## config.mk

```make
export PLATFORM = ihp-sg13g2
export DESIGN_NAME = axi_slv_rsp_gen_flat
export DESIGN_NICKNAME = d
export VERILOG_FILES = /design/src/rtl/axi_slv_rsp_gen_if.sv /design/src/rtl/axi_slv_rsp_gen.sv /design/src/flat_wrapper.sv
export SDC_FILE = /design/constraint.sdc
export NUM_CORES = 1
export LEC_CHECK = 0
export ABC_AREA = 1
export BUFFER_PORTS_ARGS = -buffer_cell sg13g2_buf_2
export CORE_ASPECT_RATIO = 1.25
export CORE_MARGIN = 20
export CORE_UTILIZATION = 30
export DETAILED_ROUTE_END_ITERATION = 8
export HOLD_SLACK_MARGIN = 0.15
export MAX_ROUTING_LAYER = Metal4
export REMOVE_ABC_BUFFERS = 1
export SETUP_SLACK_MARGIN = 0.1
export SYNTH_ARGS = -nofsm -noshare
export SYNTH_HDL_FRONTEND = slang
export SYNTH_HIERARCHICAL = 1
export SYNTH_SLANG_ARGS = --single-unit
```

## constraint.sdc

```tcl
create_clock -name aclk -period 3.72 [get_ports aclk]
set_input_delay 0.744 -clock aclk [delete_from_list [all_inputs] [get_ports aclk]]
set_output_delay 0.744 -clock aclk [all_outputs]
set_load 0.01 [all_outputs]
```

## src/rtl/axi_slv_rsp_gen_if.sv

```systemverilog
// AXI slave response generator bus: AW/W/B/AR/R channel signals.
interface axi_slv_rsp_gen_if #(
    parameter int AXI_ID_W   = 4,
    parameter int AXI_ADDR_W = 32,
    parameter int AXI_DATA_W = 32
);
    logic                  awvalid;
    logic                  awready;
    logic [AXI_ID_W-1:0]   awid;
    logic [7:0]            awlen;
    logic                  wvalid;
    logic                  wready;
    logic                  wlast;
    logic                  bvalid;
    logic                  bready;
    logic [AXI_ID_W-1:0]   bid;
    logic [1:0]            bresp;
    logic                  arvalid;
    logic                  arready;
    logic [AXI_ID_W-1:0]   arid;
    logic [AXI_ADDR_W-1:0] araddr;
    logic [7:0]            arlen;
    logic                  rvalid;
    logic                  rready;
    logic [AXI_ID_W-1:0]   rid;
    logic [AXI_DATA_W-1:0] rdata;
    logic [1:0]            rresp;
    logic                  rlast;

    modport master (
        output awvalid, awid, awlen, wvalid, wlast, bready,
               arvalid, arid, araddr, arlen, rready,
        input  awready, wready, bvalid, bid, bresp,
               arready, rvalid, rid, rdata, rresp, rlast
    );

    modport slave (
        input  awvalid, awid, awlen, wvalid, wlast, bready,
               arvalid, arid, araddr, arlen, rready,
        output awready, wready, bvalid, bid, bresp,
               arready, rvalid, rid, rdata, rresp, rlast
    );
endinterface

```

## src/rtl/axi_slv_rsp_gen.sv

```systemverilog
// AXI slave response generator: in-order B/R responses, rdata = address pattern.
// Optional random ready backpressure via `define AXI_SLV_RSP_BP_EN.
module axi_slv_rsp_gen_fifo #(
    parameter int WIDTH = 8,
    parameter int DEPTH = 4
) (
    input  logic             aclk,
    input  logic             aresetn,
    input  logic             push,
    input  logic             pop,
    input  logic [WIDTH-1:0] din,
    output logic [WIDTH-1:0] head,
    output logic             full,
    output logic             empty
);
    localparam int PW = $clog2(DEPTH);

    logic [WIDTH-1:0] mem [DEPTH];
    logic [PW:0]      wptr;
    logic [PW:0]      rptr;
    logic             wr_en;
    logic             rd_en;

    assign empty = (wptr == rptr);
    assign full  = (wptr[PW] != rptr[PW]) && (wptr[PW-1:0] == rptr[PW-1:0]);
    assign rd_en = pop && !empty;
    assign wr_en = push && (!full || rd_en);
    assign head  = mem[rptr[PW-1:0]];

    always_ff @(posedge aclk or negedge aresetn) begin
        if (!aresetn) begin
            wptr <= '0;
            rptr <= '0;
        end else begin
            if (wr_en) wptr <= wptr + (PW+1)'(1);
            if (rd_en) rptr <= rptr + (PW+1)'(1);
        end
    end

    always_ff @(posedge aclk) begin
        if (wr_en) mem[wptr[PW-1:0]] <= din;
    end
endmodule

module axi_slv_rsp_gen #(
    parameter int AXI_ID_W   = 4,
    parameter int AXI_ADDR_W = 32,
    parameter int AXI_DATA_W = 32,
    parameter int OSTD_NUM   = 4
) (
    input logic              aclk,
    input logic              aresetn,
    axi_slv_rsp_gen_if.slave bus
);
    localparam int BYTES = AXI_DATA_W / 8;
    localparam int SUM_W = (AXI_ADDR_W > AXI_DATA_W) ? AXI_ADDR_W : AXI_DATA_W;

    logic [2:0] bp;

`ifdef AXI_SLV_RSP_BP_EN
    logic [15:0] lfsr;

    always_ff @(posedge aclk or negedge aresetn) begin
        if (!aresetn) lfsr <= 16'hACE1;
        else          lfsr <= {lfsr[14:0], lfsr[15] ^ lfsr[13] ^ lfsr[12] ^ lfsr[10]};
    end
    assign bp = lfsr[2:0];
`else
    assign bp = '1;
`endif

    logic [AXI_ID_W-1:0]   aw_id_h;
    logic [7:0]            aw_len_h;
    logic                  aw_full, aw_empty;
    logic [AXI_ID_W-1:0]   b_id_h;
    logic [1:0]            b_resp_h;
    logic                  b_full, b_empty;
    logic [AXI_ID_W-1:0]   ar_id_h;
    logic [AXI_ADDR_W-1:0] ar_addr_h;
    logic [7:0]            ar_len_h;
    logic                  ar_full, ar_empty;
    logic [7:0]            wbeat, rbeat;
    logic [1:0]            wresp;
    logic [SUM_W-1:0]      rsum;
    logic                  aw_hs, w_hs, w_done, b_hs, ar_hs, r_hs, r_done;

    assign aw_hs  = bus.awvalid && bus.awready;
    assign w_hs   = bus.wvalid && bus.wready;
    assign w_done = w_hs && bus.wlast;
    assign b_hs   = bus.bvalid && bus.bready;
    assign ar_hs  = bus.arvalid && bus.arready;
    assign r_hs   = bus.rvalid && bus.rready;
    assign r_done = r_hs && bus.rlast;
    // Early or late wlast both count as a length mismatch.
    assign wresp  = (wbeat == aw_len_h) ? 2'b00 : 2'b10;

    axi_slv_rsp_gen_fifo #(.WIDTH(AXI_ID_W + 8), .DEPTH(OSTD_NUM)) u_aw_fifo (
        .aclk(aclk), .aresetn(aresetn), .push(aw_hs), .pop(w_done),
        .din({bus.awid, bus.awlen}), .head({aw_id_h, aw_len_h}),
        .full(aw_full), .empty(aw_empty)
    );

    axi_slv_rsp_gen_fifo #(.WIDTH(AXI_ID_W + 2), .DEPTH(OSTD_NUM)) u_b_fifo (
        .aclk(aclk), .aresetn(aresetn), .push(w_done), .pop(b_hs),
        .din({aw_id_h, wresp}), .head({b_id_h, b_resp_h}),
        .full(b_full), .empty(b_empty)
    );

    axi_slv_rsp_gen_fifo #(.WIDTH(AXI_ID_W + AXI_ADDR_W + 8), .DEPTH(OSTD_NUM)) u_ar_fifo (
        .aclk(aclk), .aresetn(aresetn), .push(ar_hs), .pop(r_done),
        .din({bus.arid, bus.araddr, bus.arlen}), .head({ar_id_h, ar_addr_h, ar_len_h}),
        .full(ar_full), .empty(ar_empty)
    );

    always_ff @(posedge aclk or negedge aresetn) begin
        if (!aresetn) begin
            wbeat <= '0;
            rbeat <= '0;
        end else begin
            if (w_done)    wbeat <= '0;
            else if (w_hs) wbeat <= wbeat + 8'd1;
            if (r_done)    rbeat <= '0;
            else if (r_hs) rbeat <= rbeat + 8'd1;
        end
    end

    // Readies are gated by aresetn so they drop the instant reset asserts.
    assign bus.awready = aresetn && !aw_full && bp[0];
    assign bus.wready  = aresetn && !aw_empty && !b_full && bp[1];
    assign bus.arready = aresetn && !ar_full && bp[2];

    assign bus.bvalid  = !b_empty;
    assign bus.bid     = bus.bvalid ? b_id_h : '0;
    assign bus.bresp   = bus.bvalid ? b_resp_h : '0;

    assign rsum        = SUM_W'(ar_addr_h) + SUM_W'(rbeat) * SUM_W'(BYTES);
    assign bus.rvalid  = !ar_empty;
    assign bus.rlast   = bus.rvalid && (rbeat == ar_len_h);
    assign bus.rid     = bus.rvalid ? ar_id_h : '0;
    assign bus.rdata   = bus.rvalid ? AXI_DATA_W'(rsum) : '0;
    assign bus.rresp   = 2'b00;
endmodule

```

## src/flat_wrapper.sv

```systemverilog
// flat-port wrapper written by rule: the top's interface ports become plain ports
module axi_slv_rsp_gen_flat 
#(
    parameter int AXI_ID_W   = 4,
    parameter int AXI_ADDR_W = 32,
    parameter int AXI_DATA_W = 32,
    parameter int OSTD_NUM   = 4
)
  (aclk, aresetn, bus_awvalid, bus_awid, bus_awlen, bus_wvalid, bus_wlast, bus_bready, bus_arvalid, bus_arid, bus_araddr, bus_arlen, bus_rready, bus_awready, bus_wready, bus_bvalid, bus_bid, bus_bresp, bus_arready, bus_rvalid, bus_rid, bus_rdata, bus_rresp, bus_rlast);
  axi_slv_rsp_gen_if #(.AXI_ID_W(AXI_ID_W), .AXI_ADDR_W(AXI_ADDR_W), .AXI_DATA_W(AXI_DATA_W)) bus_i ();
  input logic aclk;
  input logic aresetn;
  input wire logic [$bits(bus_i.awvalid)-1:0] bus_awvalid;
  input wire logic [$bits(bus_i.awid)-1:0] bus_awid;
  input wire logic [$bits(bus_i.awlen)-1:0] bus_awlen;
  input wire logic [$bits(bus_i.wvalid)-1:0] bus_wvalid;
  input wire logic [$bits(bus_i.wlast)-1:0] bus_wlast;
  input wire logic [$bits(bus_i.bready)-1:0] bus_bready;
  input wire logic [$bits(bus_i.arvalid)-1:0] bus_arvalid;
  input wire logic [$bits(bus_i.arid)-1:0] bus_arid;
  input wire logic [$bits(bus_i.araddr)-1:0] bus_araddr;
  input wire logic [$bits(bus_i.arlen)-1:0] bus_arlen;
  input wire logic [$bits(bus_i.rready)-1:0] bus_rready;
  output wire logic [$bits(bus_i.awready)-1:0] bus_awready;
  output wire logic [$bits(bus_i.wready)-1:0] bus_wready;
  output wire logic [$bits(bus_i.bvalid)-1:0] bus_bvalid;
  output wire logic [$bits(bus_i.bid)-1:0] bus_bid;
  output wire logic [$bits(bus_i.bresp)-1:0] bus_bresp;
  output wire logic [$bits(bus_i.arready)-1:0] bus_arready;
  output wire logic [$bits(bus_i.rvalid)-1:0] bus_rvalid;
  output wire logic [$bits(bus_i.rid)-1:0] bus_rid;
  output wire logic [$bits(bus_i.rdata)-1:0] bus_rdata;
  output wire logic [$bits(bus_i.rresp)-1:0] bus_rresp;
  output wire logic [$bits(bus_i.rlast)-1:0] bus_rlast;
  assign bus_i.awvalid = bus_awvalid;
  assign bus_i.awid = bus_awid;
  assign bus_i.awlen = bus_awlen;
  assign bus_i.wvalid = bus_wvalid;
  assign bus_i.wlast = bus_wlast;
  assign bus_i.bready = bus_bready;
  assign bus_i.arvalid = bus_arvalid;
  assign bus_i.arid = bus_arid;
  assign bus_i.araddr = bus_araddr;
  assign bus_i.arlen = bus_arlen;
  assign bus_i.rready = bus_rready;
  assign bus_awready = bus_i.awready;
  assign bus_wready = bus_i.wready;
  assign bus_bvalid = bus_i.bvalid;
  assign bus_bid = bus_i.bid;
  assign bus_bresp = bus_i.bresp;
  assign bus_arready = bus_i.arready;
  assign bus_rvalid = bus_i.rvalid;
  assign bus_rid = bus_i.rid;
  assign bus_rdata = bus_i.rdata;
  assign bus_rresp = bus_i.rresp;
  assign bus_rlast = bus_i.rlast;
  axi_slv_rsp_gen #(.AXI_ID_W(AXI_ID_W), .AXI_ADDR_W(AXI_ADDR_W), .AXI_DATA_W(AXI_DATA_W), .OSTD_NUM(OSTD_NUM)) u_core (.aclk(aclk), .aresetn(aresetn), .bus(bus_i));
endmodule
```

## ihp-sg13g2_excerpts/config.mk

```make
# From ihp-sg13g2/config.mk (excerpt)
# The design's config.mk overrides what is set with ?=.
export DONT_USE_CELLS += \
sg13g2_lgcp_1 \
sg13g2_sighold \
sg13g2_slgcp_1 \
sg13g2_dfrbp_2
export IO_PLACER_V ?= Metal2
export IO_PLACER_H ?= Metal3
export CORE_MARGIN ?= 17.5
export PLACE_DENSITY ?= 0.65
export MIN_ROUTING_LAYER    ?= Metal2
export MAX_ROUTING_LAYER    ?= Metal5
```

## ihp-sg13g2_excerpts/tech.lef

```lef
# From ihp-sg13g2/lef/sg13g2_tech.lef (excerpt)
LAYER Metal2
  TYPE ROUTING ;
  DIRECTION VERTICAL ;
  PITCH 0.48 ;
  WIDTH 0.20 ;
END Metal2
LAYER Metal3
  TYPE ROUTING ;
  DIRECTION HORIZONTAL ;
  PITCH 0.42 ;
  WIDTH 0.20 ;
END Metal3
LAYER Metal4
  TYPE ROUTING ;
  DIRECTION VERTICAL ;
  PITCH 0.48 ;
  WIDTH 0.20 ;
END Metal4
LAYER Metal5
  TYPE ROUTING ;
  DIRECTION HORIZONTAL ;
  PITCH 0.42 ;
  WIDTH 0.20 ;
END Metal5
# From ihp-sg13g2/lef/sg13g2_stdcell.lef (excerpt)
SITE CoreSite
  CLASS CORE ;
  SIZE 0.48 BY 3.78 ;
END CoreSite
```

## ihp-sg13g2_excerpts/setRC.tcl

```tcl
# From ihp-sg13g2/setRC.tcl (excerpt)
# kohm/um and pF/um, for estimates until the routed wires are extracted.
set_layer_rc -layer Metal2 -resistance 2.53519E-03 -capacitance 1.69121E-04
set_layer_rc -layer Metal3 -resistance 1.54329E-03 -capacitance 1.82832E-04
set_layer_rc -layer Metal4 -resistance 6.31424E-04 -capacitance 1.66454E-04
set_layer_rc -layer Metal5 -resistance 6.84051E-04 -capacitance 8.57431E-05
set_wire_rc -signal -resistance 2.07259E-03 -capacitance 1.73072E-04
set_wire_rc -clock -resistance 2.48603E-03 -capacitance 1.44812E-04
```

## ihp-sg13g2_excerpts/cells.lib

```liberty
/* An excerpt, not the whole library; the values are those that the flow read. Cells: for some kinds
   of gate, the type with the most instances after synthesis of run 1. Some cells of the worst setup
   path after layout of run 1 are included. Delay tables are given for some arcs of that path, cut
   to the rows and columns near its slews and loads. Where several tables fit an arc's edges, the
   slowest sets its delay; tables that set no delay on this path are left out. Further tables are
   examples, with their first few index points only. Everything else is left out. */
/* ihp-sg13g2/lib/sg13g2_stdcell_typ_1p20V_25C.lib */
library (sg13g2_stdcell_typ_1p20V_25C) {
  delay_model : table_lookup;
  capacitive_load_unit (1,pf);
  leakage_power_unit : "1pW";
  time_unit : "1ns";
  voltage_unit : "1V";
  nom_temperature : 25;
  nom_voltage : 1.2;
  operating_conditions (sg13g2_stdcell_typ_1p20V_25C) {
    process : 1;
    temperature : 25;
    voltage : 1.2;
  }
  lu_table_template (TIMING_DELAY_7x7ds1) {
    variable_1 : input_net_transition;
    variable_2 : total_output_net_capacitance;
  }
  power_lut_template (passive_POWER_7x1ds1) {
    variable_1 : input_transition_time;
  }
  cell (sg13g2_a22oi_1) {
    area : 10.8486;
    pin (Y) {
      direction : "output";
      function : "!((A1*A2)+(B1*B2))";
      timing () {
        related_pin : "A1";
        timing_sense : negative_unate;
        timing_type : combinational;
        when : "(A2 * B1)";
        cell_fall (TIMING_DELAY_7x7ds1) {
          index_1 ("0.0186, 0.0966");
          index_2 ("0.001, 0.0234, 0.039");
          values ( \
            "0.0444888, 0.13967, 0.203851", \
            "0.0760862, 0.181709, 0.246306" \
          );
        }
      }
    }
    pin (A1) {
      direction : "input";
      capacitance : 0.00310361;
    }
    pin (A2) {
      direction : "input";
      capacitance : 0.00309569;
    }
    pin (B1) {
      direction : "input";
      capacitance : 0.00303787;
    }
    pin (B2) {
      direction : "input";
      capacitance : 0.00301539;
    }
  }
  cell (sg13g2_buf_1) {
    area : 7.2576;
    cell_leakage_power : 110.317;
    pin (X) {
      direction : "output";
      function : "A";
    }
    pin (A) {
      direction : "input";
      capacitance : 0.00226339;
    }
  }
  cell (sg13g2_dfrbpq_1) {
    area : 48.9888;
    cell_leakage_power : 510.516;
    pin (Q) {
      direction : "output";
      function : "IQ";
    }
    pin (CLK) {
      direction : "input";
      capacitance : 0.00276968;
      internal_power () {
        rise_power (passive_POWER_7x1ds1) {
          index_1 ("0.0186, 0.0966, 0.174");
          values ( \
            "0.0110468, 0.0106605, 0.0106869" \
          );
        }
      }
    }
    pin (D) {
      direction : "input";
      capacitance : 0.00141962;
    }
    pin (RESET_B) {
      direction : "input";
      capacitance : 0.00508666;
    }
    ff (IQ,IQN) {
      clear : "RESET_B'";
      clocked_on : "CLK";
      next_state : "D";
    }
  }
  cell (sg13g2_inv_2) {
    area : 7.2576;
    pin (Y) {
      direction : "output";
      function : "!(A)";
      timing () {
        related_pin : "A";
        timing_sense : negative_unate;
        timing_type : combinational;
        cell_rise (TIMING_DELAY_7x7ds1) {
          index_1 ("0.0966, 0.174");
          index_2 ("0.001, 0.0468, 0.078");
          values ( \
            "0.0336635, 0.126716, 0.171697", \
            "0.0413265, 0.160105, 0.210484" \
          );
        }
      }
    }
    pin (A) {
      direction : "input";
      capacitance : 0.00567488;
    }
  }
  cell (sg13g2_nand2_1) {
    area : 7.2576;
    pin (Y) {
      direction : "output";
      function : "!(A*B)";
      timing () {
        related_pin : "B";
        timing_sense : negative_unate;
        timing_type : combinational;
        cell_fall (TIMING_DELAY_7x7ds1) {
          index_1 ("0.0966, 0.174");
          index_2 ("0.001, 0.0234");
          values ( \
            "0.0596944, 0.16506", \
            "0.0739712, 0.196359" \
          );
        }
      }
    }
    pin (A) {
      direction : "input";
      capacitance : 0.00288593;
    }
    pin (B) {
      direction : "input";
      capacitance : 0.00297812;
    }
  }
  cell (sg13g2_nand2_2) {
    area : 10.8864;
    cell_leakage_power : 160.595;
    pin (Y) {
      direction : "output";
      function : "!(A*B)";
    }
    pin (A) {
      direction : "input";
      capacitance : 0.00559162;
    }
    pin (B) {
      direction : "input";
      capacitance : 0.00571313;
    }
  }
  cell (sg13g2_nor2_1) {
    area : 7.2576;
    cell_leakage_power : 82.9235;
    pin (Y) {
      direction : "output";
      function : "!(A+B)";
    }
    pin (A) {
      direction : "input";
      capacitance : 0.00304068;
    }
    pin (B) {
      direction : "input";
      capacitance : 0.00291906;
    }
  }
  cell (sg13g2_nor2b_2) {
    area : 12.7008;
    pin (Y) {
      direction : "output";
      function : "!(A+!B_N)";
      timing () {
        related_pin : "B_N";
        timing_sense : positive_unate;
        timing_type : combinational;
        cell_rise (TIMING_DELAY_7x7ds1) {
          index_1 ("0.0186, 0.0966");
          index_2 ("0.001, 0.0468");
          values ( \
            "0.0785573, 0.213982", \
            "0.116584, 0.252127" \
          );
        }
      }
    }
    pin (A) {
      direction : "input";
      capacitance : 0.00567165;
    }
    pin (B_N) {
      direction : "input";
      capacitance : 0.00268047;
    }
  }
  cell (sg13g2_o21ai_1) {
    area : 9.072;
    cell_leakage_power : 126.64;
    pin (Y) {
      direction : "output";
      function : "!((A1+A2)*B1)";
    }
    pin (A1) {
      direction : "input";
      capacitance : 0.00337155;
    }
    pin (A2) {
      direction : "input";
      capacitance : 0.0033406;
    }
    pin (B1) {
      direction : "input";
      capacitance : 0.00320963;
    }
  }
}
```

* The excerpt's cells in the synthesized netlist of run 1
Instances and area:
- nand2_2 | number 327, total area 3559.9 um^2
- dfrbpq_1 | number 282, total area 13814.8 um^2
- nand2_1 | number 246, total area 1785.4 um^2
- o21ai_1 | number 132, total area 1197.5 um^2
- nor2_1 | number 119, total area 863.7 um^2
- buf_1 | number 82, total area 595.1 um^2
- a22oi_1 | number 59, total area 640.1 um^2
- nor2b_2 | number 1, total area 12.7 um^2
- types not in the excerpt (22) | number 573, total area 6606.2 um^2
- total | number 1821, total area 29075.3 um^2

* Worst setup path after layout of run 1, arc by arc
Extracted parasitics: loads include the wires, and delays are computed at the effective capacitance, not at the whole load.
Launch: path type reg2out, launch clock arrival 0.2701 ns
Arcs:
- dfrbpq_2 | timing arc CLK to Q, edges rise to fall, input wire delay 0.0000 ns, input transition 0.0261 ns, fanout 6, output load 0.0455 pF, cell delay 0.2303 ns
- nor2_2 | timing arc A to Y, edges fall to rise, input wire delay 0.0009 ns, input transition 0.0826 ns, fanout 3, output load 0.0212 pF, cell delay 0.1240 ns
- buf_8 | timing arc A to X, edges rise to rise, input wire delay 0.0003 ns, input transition 0.1055 ns, fanout 4, output load 0.0207 pF, cell delay 0.1043 ns
- buf_1 | timing arc A to X, edges rise to rise, input wire delay 0.0005 ns, input transition 0.0275 ns, fanout 1, output load 0.0042 pF, cell delay 0.0627 ns
- a22oi_1 | timing arc A1 to Y, edges rise to fall, input wire delay 0.0000 ns, input transition 0.0268 ns, fanout 1, output load 0.0040 pF, cell delay 0.0607 ns
- o21ai_1 | timing arc B1 to Y, edges fall to rise, input wire delay 0.0000 ns, input transition 0.0578 ns, fanout 2, output load 0.0106 pF, cell delay 0.0756 ns
- nand2_1 | timing arc B to Y, edges rise to fall, input wire delay 0.0001 ns, input transition 0.1371 ns, fanout 2, output load 0.0130 pF, cell delay 0.1281 ns
- inv_2 | timing arc A to Y, edges fall to rise, input wire delay 0.0002 ns, input transition 0.1020 ns, fanout 2, output load 0.0179 pF, cell delay 0.0691 ns
- nor2_2 | timing arc B to Y, edges rise to fall, input wire delay 0.0002 ns, input transition 0.0563 ns, fanout 2, output load 0.0182 pF, cell delay 0.0577 ns
- nand2_2 | timing arc B to Y, edges fall to rise, input wire delay 0.0003 ns, input transition 0.0642 ns, fanout 2, output load 0.0158 pF, cell delay 0.0635 ns
- buf_1 | timing arc A to X, edges rise to rise, input wire delay 0.0001 ns, input transition 0.0513 ns, fanout 1, output load 0.0094 pF, cell delay 0.0882 ns
- buf_1 | timing arc A to X, edges rise to rise, input wire delay 0.0002 ns, input transition 0.0474 ns, fanout 1, output load 0.0134 pF, cell delay 0.0983 ns
- (+15 left out)
- buf_2 | timing arc A to X, edges rise to rise, input wire delay 0.0000 ns, input transition 0.0270 ns, fanout 1, output load 0.0088 pF, cell delay 0.0720 ns
- buf_2 | timing arc A to X, edges rise to rise, input wire delay 0.0001 ns, input transition 0.0294 ns, fanout 1, output load 0.0081 pF, cell delay 0.0721 ns
- buf_1 | timing arc A to X, edges rise to rise, input wire delay 0.0001 ns, input transition 0.0283 ns, fanout 1, output load 0.0067 pF, cell delay 0.0706 ns
- buf_1 | timing arc A to X, edges rise to rise, input wire delay 0.0001 ns, input transition 0.0365 ns, fanout 1, output load 0.0081 pF, cell delay 0.0782 ns
- buf_2 | timing arc A to X, edges rise to rise, input wire delay 0.0002 ns, input transition 0.0422 ns, fanout 1, output load 0.0075 pF, cell delay 0.0774 ns
- buf_2 | timing arc A to X, edges rise to rise, input wire delay 0.0001 ns, input transition 0.0278 ns, fanout 1, output load 0.0066 pF, cell delay 0.0690 ns
- buf_2 | timing arc A to X, edges rise to rise, input wire delay 0.0001 ns, input transition 0.0254 ns, fanout 1, output load 0.0083 pF, cell delay 0.0705 ns
- buf_2 | timing arc A to X, edges rise to rise, input wire delay 0.0001 ns, input transition 0.0285 ns, fanout 1, output load 0.0117 pF, cell delay 0.0772 ns
- buf_2 | timing arc A to X, edges rise to rise, input wire delay 0.0002 ns, input transition 0.0349 ns, fanout 1, output load 0.0115 pF, cell delay 0.0800 ns
- buf_1 | timing arc A to X, edges rise to rise, input wire delay 0.0002 ns, input transition 0.0347 ns, fanout 1, output load 0.0046 pF, cell delay 0.0670 ns
- nor2b_2 | timing arc B_N to Y, edges rise to rise, input wire delay 0.0000 ns, input transition 0.0286 ns, fanout 1, output load 0.0232 pF, cell delay 0.1489 ns
- buf_2 | timing arc A to X, edges rise to rise, input wire delay 0.0007 ns, input transition 0.1173 ns, fanout 1, output load 0.0142 pF, cell delay 0.1205 ns
End of the path: arrival 3.5393 ns, data required time 2.9760 ns, slack -0.5633 ns

==> summary.md, run 1 <==
| Metric | Value |
|---|---|
| WP data required | 2.98 ns |
| Largest net degree at the start of global routing | 9 |
| Multi-input gate area | 0.0128 mm² |
| Most frequent cells in the layout | nand2_2 (330), dfrbpq_1 (280), buf_1 (264) |
| Tcrit/Tclk final | 115% |
| PD cells | 436 mW/mm² |
| Initial antenna violation count | 0 |
| Synth area leaders | dfrbpq_1 (48%), nand2_2 (12%), nand4_1 (9.5%), nand2_1 (6.1%), o21ai_1 (4.1%) |
| Slowest CP cell | dfrbpq_2 |
| Syn Area/Cell | 16.0 µm² |
| Drt first pass iters | 5 |
| Internal Power | 10.2 mW |
| Clock root cell | buf_16 |
| Cell variety after synth | 30 |
| Seq. cell area | 0.0138 mm² |
| CP Capture Type | output port |
| Rows | 91 |
| Sw frac | 32.7% |
| Seq/Total Area, Yosys | 47.5% |
| Gate power share | 37.0% |
| Worst skew pair latency | 0.27 ns |
| Final #Nets | 2463 |
| Clock buffer depth | 3 |
| Fin. max-slew vios | 0 |
| Pins over their fanout limit | 0 |
| Hold WC Path Type | flop to flop |
| Total chip power | 15.2 mW |
| Static leakage power | 3990 nW |
| Yosys warns | 7 |
| Achievable Freq | 0.233 GHz |
| Placeable core area | 0.0956 mm² |
| H-tree Lvls | 3 |
| Total I/O pin count | 114 |
| Routed Antenna Nets | 0 |
| Worst Setup Start Kind | flop |
| Vias in the first global route | 14300 |
| Worst R2R Start | u_core/u_ar_fifo/rptr[0] |
| IO buf count | 111 |
| CTS clock-pin slew for the worst setup and hold paths | 0.03 ns |
| PnR worst setup slack | -0.563 ns |
| Post-detail-place hpwl | 49.9 mm |
| R2R depth | 16 |
| Seq cells post-synth | 282 |
| N_taps | 0 |
| Final setup vio count | 15 |
| VDD IR-drop max | 14100 µV |
| Share of cells above drive strength 1 | 23.8% |
| Sw Pwr | 4.95 mW |
| Area Overhead vs Synth | 19.5% |
| CTS tree | done |
| Die H | 388 µm |
| Commonest non-fill, non-tap cell in the layout | nand2_2 |
| Initial Util | 30.4% |
| CP Class | flop to output port |
| Via/cell ratio | 6.00 |
| Sequential power share | 43.8% |
| Gpl congestion | 0.620 |
| Fillers | 6133 |
| Total GRT Usage | 9.41% |
| Fin Hold WS | 0.286 ns |
| Slew headroom | 77.3% |
| Most used cell along the critical path | buf_1 |
| DRC | 0 |
| CTS sink cnt | 282 |
| Capturing point of the worst reg2reg path | u_core/u_ar_fifo/mem[3][4] |
| Critical path arrival | 3.54 ns |
| Cell Area, Synth | 0.0291 mm² |
| Flop2flop setup slack | 0.49 ns |
| Clk_skew | 0.00715 ns |
| Remaining Overflow, GRT | 0 |
| Status | finished with violations |
| Drt wl/cell | 27.5 µm |
| CP startpoint | u_core/u_ar_fifo/rptr[0] |
| Final Hold Viols | 0 |
| Most frequently used flop master after synthesis | dfrbpq_1 |
| CTS buffer count | 45 |
| RSZ-0062 raised after global routing | true |
| First-pass GRT wire length | 99.7 mm |
| Leading area contributor after synthesis | dfrbpq_1 |
| Antenna cell count | 0 |
| DRT iter0 DRCs | 938 |
| Cells after Synth | 1821 |
| CP Capture Point | bus_rdata[4] |
| Vias | 14400 |
| Max_cap viols | 0 |
| Failing checks | negative setup slack |
| Top cell type's share of synthesized area | 47.5% |
| Slowest stage delay, CP | 0.23 ns |
| Period minus WS final | 4.28 ns |
| Worst-margin pin slew | 0.570 ns |
| Die area | 0.124 mm² |
| Clock power share | 19.2% |
| CP max FO | 6 |
| DP Worst Slack | -0.239 ns |
| Die X-Extent | 318 µm |
| Drt total wl | 66.1 mm |
critical path: cells and delay by family (launching register included):
kind,cells,cell delay (ns)
and+or+nand+nor,5,0.52
buffers and inverters,31,2.39
DFF,1,0.23
AOI/OAI and AO/OA,2,0.14
worst min-delay path by stage:
stage	depth (start not counted)	slack [ns]	start	endpoint
after global placement	2	0.28	u_core/u_b_fifo/mem[1][5]	u_core/u_b_fifo/mem[1][5]
after global routing	2	0.30	u_core/u_aw_fifo/mem[1][8]	u_core/u_aw_fifo/mem[1][8]
after detailed placement	2	0.28	u_core/u_b_fifo/mem[0][2]	u_core/u_b_fifo/mem[0][2]
after CTS	2	0.29	u_core/u_b_fifo/mem[0][2]	u_core/u_b_fifo/mem[0][2]
final	2	0.29	u_core/u_ar_fifo/mem[3][39]	u_core/u_ar_fifo/mem[3][39]
after floorplan	2	0.26	u_core/u_b_fifo/mem[0][0]	u_core/u_b_fifo/mem[0][0]
sequential cells by signal, indices dropped and copies added, names as in the netlist:
signal	cells
u_core/u_b_fifo/rptr	3
u_core/u_ar_fifo/wptr	3
u_core/rbeat	8
u_core/u_b_fifo/wptr	3
u_core/u_aw_fifo/wptr	3
u_core/u_aw_fifo/rptr	3
u_core/wbeat	8
u_core/u_b_fifo/mem	24
u_core/u_aw_fifo/mem	48
u_core/u_ar_fifo/rptr	3
u_core/u_ar_fifo/mem	176
layout make-up:
class / count / share of cell area (%)
tie cells: 254 / 5.30
flip-flops and latches: 282 / 39.8
repair buffers: 427 / 10.5
clock buffers: 50 / 6.53
multi-input cells: 1318 / 36.8
clock inverters: 1 / 0.0157
inverters: 71 / 1.16
per-layer routing:
layer	wire (µm)	share of wire (%)	track usage, %
Metal3	28700	43	10.7
Metal4	3790	5.7	0.425
Metal2	33600	51	16.8
Metal5	0	0	-
power by group through the flow:
stage                     sequential, mW  clock, mW  combinational, mW
after floorplan                     6.48          0               3.09
after detailed placement            6.66          0               4.85
after global routing                6.74       3.04               6.23
after CTS                           6.64       2.94               5.21
final                               6.64       2.90               5.62
after global placement              6.63          0               4.75
synth_stat cells, types with 2 or more instances:
cell        n
buf_16     16
nor2_1    119
nor3_1     40
a22oi_1    59
buf_1      82
nand2_2   327
buf_4      15
nand3_1    32
nor2b_1    29
and3_1      2
tiehi       3
o21ai_1   132
nor3_2      3
nor2_2      3
buf_8      21
a21oi_1    11
inv_1      71
buf_2      12
xor2_1     24
dfrbpq_1  282
nand2_1   246
nand2b_1   16
and2_1      3
nand4_1   255
xnor2_1    13
cells by family after synthesis:
logic type / after synthesis / synth area share [%]
AOI/OAI and AO/OA: 202 / 6.66
xor gates and xnor gates: 37 / 1.85
buffers and inverters: 217 / 8.70
DFF: 282 / 47.5
other: 4 / 0.0998
and+or+nand+nor: 1079 / 35.2
what timing repair did:
| action | in CTS | in global routing |
|---|---|---|
| resized for setup | 33 | 44 |
| setup buffers | 102 | 15 |
| endpoints found under the setup margin | 11 | 17 |
| pin swaps | 17 | 11 |
| hold buffers | 0 | 0 |
stage by stage:
step | cells | setup TNS (ns) | utilization (%) | area (µm²)
3_5_place_dp | 2235 | -0.931 | 32.7 | 31200
4_1_cts | 2388 | -0.275 | 36.0 | 34400
2_1_floorplan | 1925 | -816.20 | - | 28700
6_report | 2403 | -2.95 | 36.4 | 34800
5_1_grt | 2403 | -6.80 | 36.4 | 34800
3_3_place_gp | 2235 | -0.113 | 32.7 | 31200
Note: power is estimated with default switching activity, not from simulation.
==> inputs of run 2 (changes only) <==
--- a/config.mk
+++ b/config.mk
@@ -7,12 +7,15 @@
 export LEC_CHECK = 0
 export ABC_AREA = 1
 export BUFFER_PORTS_ARGS = -buffer_cell sg13g2_buf_2
+export CELL_PAD_IN_SITES_DETAIL_PLACEMENT = 1
+export CELL_PAD_IN_SITES_GLOBAL_PLACEMENT = 2
 export CORE_ASPECT_RATIO = 1.25
 export CORE_MARGIN = 20
 export CORE_UTILIZATION = 30
 export DETAILED_ROUTE_END_ITERATION = 8
 export HOLD_SLACK_MARGIN = 0.15
 export MAX_ROUTING_LAYER = Metal4
+export PLACE_DENSITY_LB_ADDON = 0.1
 export REMOVE_ABC_BUFFERS = 1
 export SETUP_SLACK_MARGIN = 0.1
 export SYNTH_ARGS = -nofsm -noshare
==> summary.md, run 2 (same netlist as run 1, synthesis figures left out) <==
| Metric | Value |
|---|---|
| Largest net degree at the start of global routing | 9 |
| Period minus WS final | 3.90 ns |
| Fillers | 6861 |
| Die area | 0.124 mm² |
| CTS sink cnt | 282 |
| Tcrit/Tclk final | 105% |
| Die H | 388 µm |
| Die X-Extent | 318 µm |
| Sw Pwr | 4.93 mW |
| Sw frac | 33.3% |
| Post-detail-place hpwl | 58.4 mm |
| Static leakage power | 3810 nW |
| Initial Util | 30.4% |
| Worst-margin pin slew | 0.473 ns |
| CP max FO | 5 |
| Status | finished with violations |
| Initial antenna violation count | 0 |
| Clock power share | 20.1% |
| DRT iter0 DRCs | 512 |
| Placed Area | 0.0315 mm² |
| Placed cells | 2267 |
| Clk_skew | 0.00469 ns |
| DRC | 0 |
| Hold WC Path Type | flop to flop |
| Placeable core area | 0.0956 mm² |
| Worst skew pair latency | 0.28 ns |
| Final #Nets | 2423 |
| Final Hold Viols | 0 |
| Total I/O pin count | 114 |
| Internal Power | 9.86 mW |
| Sequential power share | 44.7% |
| RSZ-0062 raised after global routing | true |
| Drt first pass iters | 4 |
| WP data required | 2.98 ns |
| IO buf count | 111 |
| H-tree Lvls | 3 |
| Gpl congestion | 0.615 |
| Share of cells above drive strength 1 | 23.6% |
| Fin. max-slew vios | 0 |
| N_taps | 0 |
| Clock buffer depth | 3 |
| Worst Setup Start Kind | flop |
| CTS clock-pin slew for the worst setup and hold paths | 0.03 ns |
| Routed Antenna Nets | 0 |
| DP Worst Slack | -0.145 ns |
| VDD IR-drop max | 7170 µV |
| Failing checks | negative setup slack |
| Final Instance Count excl. Fillers | 2362 |
| Antenna cell count | 0 |
| Drt total wl | 74.9 mm |
| CTS tree | done |
| Critical path arrival | 3.16 ns |
| Final instance area | 0.0344 mm² |
| PnR worst setup slack | -0.183 ns |
| Commonest non-fill, non-tap cell in the layout | nand2_2 |
| Most frequent cells in the layout | nand2_2 (333), dfrbpq_1 (280), nand4_1 (255) |
| Total GRT Usage | 10.9% |
| Vias | 13700 |
| Fin Hold WS | 0.282 ns |
| CP Capture Type | output port |
| CP Class | flop to output port |
| Area Overhead vs Synth | 18.2% |
| Most used cell along the critical path | buf_1 |
| First-pass GRT wire length | 112 mm |
| Vias in the first global route | 14900 |
| Slowest stage delay, CP | 0.22 ns |
| Gate power share | 35.2% |
| Slew headroom | 81.1% |
| Achievable Freq | 0.256 GHz |
| Pins over their fanout limit | 0 |
| Via/cell ratio | 5.81 |
| Max_cap viols | 0 |
| Multi-input gate area | 0.0128 mm² |
| Hold buffer count at CTS | 0 |
| Slowest CP cell | dfrbpq_2 |
| Clock root cell | buf_16 |
| CTS buffer count | 45 |
| Max reg flops | 176 |
| Drt wl/cell | 31.7 µm |
| Remaining Overflow, GRT | 0 |
| Seq. cell area | 0.0138 mm² |
| Rows | 91 |
| Final setup vio count | 14 |
| PD cells | 430 mW/mm² |
## run 2: cell types whose count changed in the layout (fill, tap and decap cells not counted), sizes merged
cell  change
buf      -40
inv       -1
## run 2: through the flow
step	power, mW	TNS, ns	utilization (%)
global route	15.8	-6.41	36.0
finish	14.8	-1.31	36.0
global placement	11.7	0	32.9
CTS	14.9	-1.57	35.7
detailed placement	11.8	-0.599	32.9
floorplan	9.57	-816.20	-
## run 2: final cells by class
class | instances | area share [%]
Inverter | 71 | 1.19
Sequential cell | 282 | 40.2
Multi-Input combinational cell | 1318 | 37.3
Clock buffer | 50 | 6.60
Timing Repair Buffer | 387 | 9.35
Tie cell | 254 | 5.36
## run 2: path summary, 6_finish.rpt
| path | startpoint | end | slack (ns) | cells past startpoint |
|---|---|---|---|---|
| hold reg to reg | u_core/u_b_fifo/mem[1][5] | u_core/u_b_fifo/mem[1][5] | 0.28 | 2 |
| min in group asynchronous | aresetn | u_core/u_b_fifo/rptr[1] | 0.89 | 2 |
| setup reg to reg | u_core/u_ar_fifo/rptr[0] | u_core/u_ar_fifo/mem[3][27] | 0.46 | 18 |
| max in group asynchronous | aresetn | u_core/rbeat[1] | 2.21 | 4 |
| hold / removal | u_core/u_b_fifo/mem[1][5] | u_core/u_b_fifo/mem[1][5] | 0.28 | 2 |
| setup / recovery | u_core/u_ar_fifo/rptr[0] | bus_rdata[17] | -0.18 | 35 |
## run 2: repair_timing
item,CTS,global route
setup buffers,33,12
pin swaps,14,14
resized for setup,35,22
setup endpoints to repair,12,17
## run 2: worst max-delay path: cells and delay by family (launching register included)
family	cells	cell delay (ns)
buffers and inverters	18	1.29
AND/OR/NAND/NOR	15	1.12
AO/OA/AOI/OAI	2	0.23
flip-flops	1	0.22
## run 2: power by group through the flow
stage	registers, mW	clock network (mW)	logic [mW]
finish	6.61	2.97	5.21
detailed placement	6.65	0	5.14
floorplan	6.48	0	3.09
global placement	6.64	0	5.06
CTS	6.63	3.01	5.28
global route	6.73	3.13	5.90
## run 2: routing by layer
layer / vias to the layer above / wire (µm) / track usage (%)
Metal1: 7281 / - / -
Metal2: 6331 / 40800 / 19.6
Metal3: 106 / 33300 / 12.6
Metal4: 0 / 805 / 0
Metal5: - / 0 / -
